===== src/rtl/mult_seq.sv =====
// rtl/mult_seq.sv - sequential shift-add multiply-accumulate, out = A*B + C over WIRE+2 cycles
module mult_seq #(
  parameter int WIRE = 8
) (
  input  logic                clk,
  input  logic                rst,
  input  logic                in_valid,
  output logic                in_ready,
  input  logic [WIRE-1:0]     A,
  input  logic [WIRE-1:0]     B,
  input  logic [WIRE-1:0]     C,
  input  logic                sign,
  output logic                out_valid,
  input  logic                out_ready,
  output logic [2*WIRE-1:0]   out
);

  localparam int PW = 2 * WIRE;
  localparam int CW = $clog2(WIRE);

  typedef enum logic [1:0] {IDLE, RUN, FIN, DONE} state_t;

  state_t          state_q, state_d;
  logic [PW-1:0]   mcand_q, mcand_d;
  logic [WIRE-1:0] mplier_q, mplier_d;
  logic [PW-1:0]   acc_q, acc_d;
  logic [PW-1:0]   c_q, c_d;
  logic [PW-1:0]   out_q, out_d;
  logic [CW-1:0]   cnt_q, cnt_d;
  logic            neg_q, neg_d;

  // Magnitudes of the operands; -2^(WIRE-1) maps onto itself, read as unsigned.
  logic [WIRE-1:0] a_mag, b_mag;
  assign a_mag = (sign && A[WIRE-1]) ? -A : A;
  assign b_mag = (sign && B[WIRE-1]) ? -B : B;

  always_ff @(posedge clk or posedge rst) begin
    if (rst) begin
      state_q  <= IDLE;
      mcand_q  <= '0;
      mplier_q <= '0;
      acc_q    <= '0;
      c_q      <= '0;
      out_q    <= '0;
      cnt_q    <= '0;
      neg_q    <= 1'b0;
    end else begin
      state_q  <= state_d;
      mcand_q  <= mcand_d;
      mplier_q <= mplier_d;
      acc_q    <= acc_d;
      c_q      <= c_d;
      out_q    <= out_d;
      cnt_q    <= cnt_d;
      neg_q    <= neg_d;
    end
  end

  always_comb begin
    state_d   = state_q;
    mcand_d   = mcand_q;
    mplier_d  = mplier_q;
    acc_d     = acc_q;
    c_d       = c_q;
    out_d     = out_q;
    cnt_d     = cnt_q;
    neg_d     = neg_q;
    in_ready  = 1'b0;
    out_valid = 1'b0;
    unique case (state_q)
      IDLE: begin
        in_ready = 1'b1;
        if (in_valid) begin
          mcand_d  = {{WIRE{1'b0}}, a_mag};
          mplier_d = b_mag;
          neg_d    = sign & (A[WIRE-1] ^ B[WIRE-1]);
          c_d      = {{WIRE{sign & C[WIRE-1]}}, C};
          acc_d    = '0;
          cnt_d    = '0;
          state_d  = RUN;
        end
      end
      RUN: begin
        // Multiplicand is pre-shifted each cycle so bit k of B adds A<<k.
        if (mplier_q[0]) acc_d = acc_q + mcand_q;
        mcand_d  = mcand_q << 1;
        mplier_d = mplier_q >> 1;
        cnt_d    = cnt_q + CW'(1);
        if (cnt_q == CW'(WIRE - 1)) state_d = FIN;
      end
      FIN: begin
        out_d   = (neg_q ? -acc_q : acc_q) + c_q;
        state_d = DONE;
      end
      DONE: begin
        out_valid = 1'b1;
        if (out_ready) state_d = IDLE;
      end
      default: state_d = IDLE;
    endcase
  end

  assign out = out_q;

endmodule

===== config.mk =====
export PLATFORM = asap7
export DESIGN_NAME = mult_seq
export DESIGN_NICKNAME = d
export VERILOG_FILES = /design/src/rtl/mult_seq.sv
export SDC_FILE = /design/constraint.sdc
export NUM_CORES = 1
export LEC_CHECK = 0
export BUFFER_PORTS_ARGS = -buffer_cell BUFx2_ASAP7_75t_R
export CAP_MARGIN = 10
export CORE_MARGIN = 0.5
export CORE_UTILIZATION = 45
export CORNER = BC
export DETAILED_ROUTE_END_ITERATION = 16
export PLACE_DENSITY = 0.67
export SYNTH_ARGS = -nofsm -noshare
export SYNTH_HDL_FRONTEND = slang
export SYNTH_SLANG_ARGS = --single-unit
export TNS_END_PERCENT = 1

===== constraint.sdc =====
# times in ps, capacitances in fF
create_clock -name clk -period 349 [get_ports clk]
set_input_delay 69.8 -clock clk [delete_from_list [all_inputs] [get_ports clk]]
set_output_delay 69.8 -clock clk [all_outputs]
set_load 3 [all_outputs]

==> flow_metrics.env, run 1 <==
export IMPL_cts_hold_buffers_added=0
export IMPL_yosysWarningCount=1
export IMPL_max_slew_worst_pin_slew_ps=114
export IMPL_netlist_top_cells_area="DFFASRHQNx1 (33%), XNOR2x2 (10%), AO21x1 (4.8%)"
export IMPL_asyncSetResetFlopFracSynth_pct=100
export IMPL_yosys_register_bits=71
export IMPL_seq_area_um2=26.9
export IMPL_syn_avg_cell_area_um2=0.142
export IMPL_route_vias_total=5342
export IMPL_h_tree_depth=3
export IMPL_ctsLongestPathBuffers=2
export IMPL_min_period_over_period_pct=98.9
export IMPL_yosys_top_cells_count="DFFASRHQNx1 (71), INVx1 (51), XNOR2x2 (51)"
export IMPL_num_fill_cells=883
export IMPL_hold_slack_ps=27.9
export IMPL_finish_net_count=704
export IMPL_synth_distinct_cells=44
export IMPL_rows=49
export IMPL_routabilityCongestion=0.567
export IMPL_num_antenna_cells=0
export IMPL_syn_area_um2=80.5
export IMPL_timing_slew_headroom_pct=64.4
export IMPL_cts_sink_count=71
export IMPL_peakVddDrop_mv=7.61
export IMPL_chipWidth_um=14.4
export IMPL_finalCriticalPeriod_ps=345
export IMPL_timing_max_transition_violations_final=0
export IMPL_synth_most_common_cell="DFFASRHQNx1"
export IMPL_critical_path_max_stage_delay_ps=53
export IMPL_pwr_cell_area_mw_per_mm2=33700
export IMPL_ctsResizeCount=0
export IMPL_max_clock_freq_mhz=2900
export IMPL_critPathTopFamily="compound AO/OA/AOI/OAI gates"
export IMPL_cts_made_buffers=9
export IMPL_drt_antenna_violating_nets=0
export IMPL_critPathLaunchType="flip-flop"
export IMPL_timing_setup_critical_path_class="reg2reg"
export IMPL_timing_hold_violations_final=0
export IMPL_crit_path_buffers_inverters=1
export IMPL_cts_tree="built"
export IMPL_r2r_cells=13
export IMPL_setup_tns_ps=0
export IMPL_cts_root_buf="BUFx4"
export IMPL_grt_max_degree=43
export IMPL_worstPathMaxFanout=5
export IMPL_grt_overflow=0
export IMPL_netlist_instances=566
export IMPL_area_of_the_die_um2=207
export IMPL_first_global_vias=4968
export IMPL_drtPass1Iterations=6
export IMPL_vias_per_cell=6.89
export IMPL_initial_cell_density_of_the_core_pct=45.6
export IMPL_avgRoutedWirePerCell_um=1.76
export IMPL_vertical_die_dimension_um=14.4
export IMPL_timing_critical_path_depth=13
export IMPL_report_final_setup_viol=0
export IMPL_hp_class="in2reg"
export IMPL_leakage_uw=0.0507
export IMPL_register_area_share_after_synthesis_pct=33.4
export IMPL_drcViolationCount=0
export IMPL_timing_critical_path_to_type="flip-flop"
export IMPL_post_cts_clock_slew_at_the_launch_and_capture_registers_of_the_worst_setup_and_hold_paths_ps=19
export IMPL_detail_route_iter0_violations=93
export IMPL_path_cells="OA211x2 -> OR3x1 -> INVx1 -> FAx1 -> MAJx2 -> OA221x2 -> OA31x2 -> MAJx2 -> OA21x2 -> OA31x2 -> XOR2x2 -> AND3x1 -> AO21x1"
export IMPL_highest_delay_cell_along_the_critical_path="DFFASRHQNx1"
export IMPL_totalWireLength_um=1370
export IMPL_yosys_top_cell_area_share_pct=33.4
export IMPL_ys_flop_type="DFFASRHQNx1"
export IMPL_finalClockSkew_ps=4.20
export IMPL_whs_path_depth=2
export IMPL_post_dp_hpwl_um=1040
export IMPL_port_buffers=46
export IMPL_track_usage_pct=8.33
export IMPL_crit_arrival_ps=379
export IMPL_outcome="completed"
export IMPL_multiInputGateArea_um2=47.9
export IMPL_yosysTopAreaCell="DFFASRHQNx1"
export IMPL_boundaryPins=47
export IMPL_fp_coreArea_um2=176
export IMPL_area_added_between_synthesis_and_finish_pct=12.1
export IMPL_required_ps=383
export IMPL_grt_pass1_wl_um=2290
export IMPL_maxCapViolCount=0
export IMPL_fraction_of_layout_cells_with_a_size_suffix_above_1_pct=42.8
export IMPL_clock_latency_ps=48
## registers in the layout, indices dropped and copies added, names as in the netlist
signal and flops:
acc_q 16, c_q 9, cnt_q 3, mcand_q 16, mplier_q 8, neg_q 1, out 16, state_q 2
## power by group
part	total [uW]	leakage [uW]	switching [uW]	internal (uW)
combinational	2130	0.0410	961	1170
clock	247	0.00166	107	140
sequential	667	0.00804	179	487
## cells by family after synthesis
family / synth area share (%)
other cells: 0.0543
xor+xnor: 15.3
flops: 33.4
compound gates: 24.3
fa+ha+maj: 3.86
simple gates: 16.0
buf+inv: 7.02
## cell usage in the layout (no fill, tap or decap), types with 4 or more instances in the layout
master,count
XOR2x2,16
INVx1,50
OA222x2,10
XNOR2x1,8
OA21x2,37
DFFASRHQNx1,71
OA31x2,4
OA22x2,4
AO31x2,4
OAI22x1,14
BUFx4,9
AND4x1,8
AO21x1,44
BUFx2,48
XNOR2x2,51
AND2x2,29
MAJx2,19
OR3x1,12
BUFx3,20
OAI21x1,20
NAND2x1,27
NOR2x1,14
OA211x2,10
AND3x1,24
AO32x1,5
TIEHIx1,71
OR2x2,16
## path summary, 6_finish.rpt
kind,from,end,slack [ps]
worst min-delay path,out_ready,state_q[0],28
min in group asynchronous,rst,out[11],41
worst max-delay path,mcand_q[1],acc_q[14],4
max in group asynchronous,rst,mplier_q[3],239
worst min register to register,mplier_q[2],mplier_q[2],38
worst max register to register,mcand_q[1],acc_q[14],4
## area by class of cell
cell class,instances,share of cell area [%]
Clock buffer,15,2.15
Tap cell,98,3.16
Tie cell,71,3.44
Timing Repair Buffer,67,5.81
Clock inverter,1,0.0807
Inverter,51,2.49
Sequential cell,71,29.8
Multi-Input combinational cell,401,53.1
## what timing repair did
item | 4_1_cts | 5_1_grt
endpoints found under the hold margin | 0 | 0
setup endpoints to repair | 0 | 1
setup buffers | 0 | 5
## layer usage
layer  routed length (um)  part of all wire, %  track usage [%]  vias up
M7                      0                    0                0        -
M4                     99                  7.2             2.58       32
M5                     25                  1.8             1.99        0
M3                    717                   52             17.5      205
M6                      0                    0                0        0
M2                    523                   38             18.5     3029
M1                      -                    -                -     2076
## through the flow
| stage | setup WS [ps] | util (%) | std cells | total power, uW | area (um^2) |
|---|---|---|---|---|---|
| 3_5_place_dp | 7.34 | 49.8 | 754 | 2790 | 87.9 |
| 5_1_grt | -0.479 | 51.2 | 775 | 3160 | 90.3 |
| 3_3_place_gp | 12.1 | 49.8 | 754 | 2770 | 87.9 |
| 4_1_cts | 4.28 | 50.9 | 770 | 3040 | 89.9 |
| 2_1_floorplan | 0.518 | - | 636 | 2640 | 83.6 |
| 6_report | 3.92 | 51.2 | 775 | 3050 | 90.3 |
Power figures use the tool's default switching activity.
==> run 2: changes to the inputs <==
==> constraint.sdc (replaced) <==
# times in ps, capacitances in fF
create_clock -name clk -period 349 [get_ports clk]
set_input_delay 34.9 -clock clk [delete_from_list [all_inputs] [get_ports clk]]
set_output_delay 34.9 -clock clk [all_outputs]
set_load 3 [all_outputs]
==> flow_metrics.env, run 2 (synthesized netlist as in run 1, its figures left out) <==
export IMPL_timing_final_ws_setup_ps=9.20
export IMPL_crit_arrival_ps=374
export IMPL_ctsLongestPathBuffers=2
export IMPL_min_from="out_ready"
export IMPL_max_clock_freq_mhz=2940
export IMPL_cts_root_buf="BUFx4"
export IMPL_m4_wirelength_um=81
export IMPL_detailroute_wirelength_m3_um=694
export IMPL_hp_class="in2reg"
export IMPL_post_cts_clock_slew_at_the_launch_and_capture_registers_of_the_worst_setup_and_hold_paths_ps=18
export IMPL_rows=49
export IMPL_highest_delay_cell_along_the_critical_path="DFFASRHQNx1"
export IMPL_fraction_of_layout_cells_with_a_size_suffix_above_1_pct=43.3
export IMPL_cts_made_buffers=9
export IMPL_timing_hold_violations_final=0
export IMPL_grt_max_degree=72
export IMPL_post_dp_hpwl_um=1030
export IMPL_totalWireLength_um=1330
export IMPL_cts_tree="built"
export IMPL_most_common_layout_cells="DFFASRHQNx1 (71), TIEHIx1 (71), BUFx2 (55)"
export IMPL_detail_route_iter0_violations=73
export IMPL_place_ws_ps=7.93
export IMPL_fp_coreArea_um2=176
export IMPL_vertical_die_dimension_um=14.4
export IMPL_routabilityCongestion=0.570
export IMPL_chipWidth_um=14.4
export IMPL_grt_pass1_wl_um=2230
export IMPL_avgRoutedWirePerCell_um=1.71
export IMPL_timing_setup_critical_path_class="reg2reg"
export IMPL_boundaryPins=47
export IMPL_route_vias_total=5276
export IMPL_critPathLaunch="mcand_q[2]"
export IMPL_worstPathMaxFanout=5
export IMPL_setup_tns_ps=0
export IMPL_r2r_cells=13
export IMPL_wire_length_on_m2_um=531
export IMPL_required_ps=383
export IMPL_min_period_over_period_pct=97.4
export IMPL_area_of_the_die_um2=207
export IMPL_report_final_setup_viol=0
export IMPL_timing_reg2reg_setup_slack_ps=9
export IMPL_finalInstanceArea_um2=90.3
export IMPL_timing_max_transition_violations_final=0
export IMPL_first_global_vias=4992
export IMPL_place_area_um2=87.7
export IMPL_unrepaired_setup_endpoints_after_global_routing="no"
export IMPL_finalClockSkew_ps=3.03
export IMPL_h_tree_depth=3
export IMPL_path_cells="OA222x2 -> OR3x1 -> INVx1 -> FAx1 -> MAJx2 -> OA221x2 -> OA31x2 -> MAJx2 -> OA21x2 -> OA31x2 -> XOR2x2 -> AND3x1 -> AO21x1"
export IMPL_peakVddDrop_mv=6.66
export IMPL_timing_slew_headroom_pct=25.7
export IMPL_critPathLaunchType="flip-flop"
export IMPL_finalCriticalPeriod_ps=340
export IMPL_port_buffers=46
export IMPL_timing_critical_path_depth=13
export IMPL_cts_sink_count=71
export IMPL_r2r_start="mcand_q[2]"
export IMPL_ctsResizeCount=0
export IMPL_area_added_between_synthesis_and_finish_pct=12.1
export IMPL_track_usage_pct=8.13
export IMPL_maxCapViolCount=0
export IMPL_clock_latency_ps=47
export IMPL_crit_path_buffers_inverters=1
export IMPL_critical_path_max_stage_delay_ps=53
export IMPL_drt_antenna_violating_nets=0
export IMPL_max_slew_worst_pin_slew_ps=238
export IMPL_pwr_cell_area_mw_per_mm2=33200
export IMPL_initial_cell_density_of_the_core_pct=45.6
export IMPL_critPathTopFamily="compound AO/OA/AOI/OAI gates"
export IMPL_outcome="completed"
export IMPL_leakage_uw=0.0504
export IMPL_drcViolationCount=0
export IMPL_vias_per_cell=6.76
export IMPL_finish_utilization_pct=51.2
export IMPL_whs_path_depth=3
export IMPL_timing_critical_path_to_type="flip-flop"
export IMPL_grt_overflow=0
export IMPL_num_antenna_cells=0
export IMPL_drtPass1Iterations=4
export IMPL_finish_net_count=710
==> run 2: cell types whose count changed in the layout (fill, tap and decap cells not counted), sizes merged <==
cell,previous run,this run
INV,52,55
BUF,82,84
==> run 2: where the power goes <==
group	internal, uW	switching [uW]	total, uW
logic	1170	956	2120
clock network	101	114	215
registers	488	174	662
total	1760	1240	3000
==> run 2: timing repair <==
action,in CTS,in global routing
hold buffers,8,1
setup buffers,0,3
hold endpoints to repair,9,1
setup endpoints to repair,0,1
==> run 2: final cells by class <==
class / instances / area, um^2
fill: 923 / 86.2
multi-input combinational: 401 / 47.9
sequential: 71 / 26.9
timing repair buffer: 73 / 5.58
tie: 71 / 3.11
tap: 98 / 2.86
inverter: 51 / 2.25
clock buffer: 11 / 1.33
clock inverter: 4 / 0.350
==> run 2: per-layer routing <==
metal	vias to the layer above	global-route usage [%]	part of all wire, %
M1	2085	-	-
M2	2962	18.4	40
M3	204	17.0	52
M4	25	1.86	6.1
M5	0	2.35	1.9
M6	0	0	0
M7	-	0	0
==> run 2: stage by stage <==
| stage | hold WS (ps) | instances | power [uW] |
|---|---|---|---|
| 3_5_place_dp | 38.1 | 753 | 2790 |
| 5_1_grt | 1.87 | 780 | 3120 |
| 2_1_floorplan | 30.4 | 636 | 2640 |
| 3_3_place_gp | 37.9 | 753 | 2770 |
| 6_report | 5.37 | 780 | 3000 |
| 4_1_cts | 0.745 | 776 | 3010 |
==> run 2: worst register-to-register path, stage by stage, from the launching register on <==
cell and delay (ps):
DFFASRHQNx1 53, OA222x2 31, OR3x1 25, INVx1 12
FAx1 19, MAJx2 27, OA221x2 28, OA31x2 19
MAJx2 23, OA21x2 19, OA31x2 17, XOR2x2 26
AND3x1 18, AO21x1 12
==> run 2: path summary, 6_finish.rpt <==
path,end
setup reg to reg,acc_q[14]
max in group asynchronous,cnt_q[0]
hold / removal,state_q[0]
hold reg to reg,mplier_q[3]
min in group asynchronous,out[11]
setup / recovery,acc_q[14]
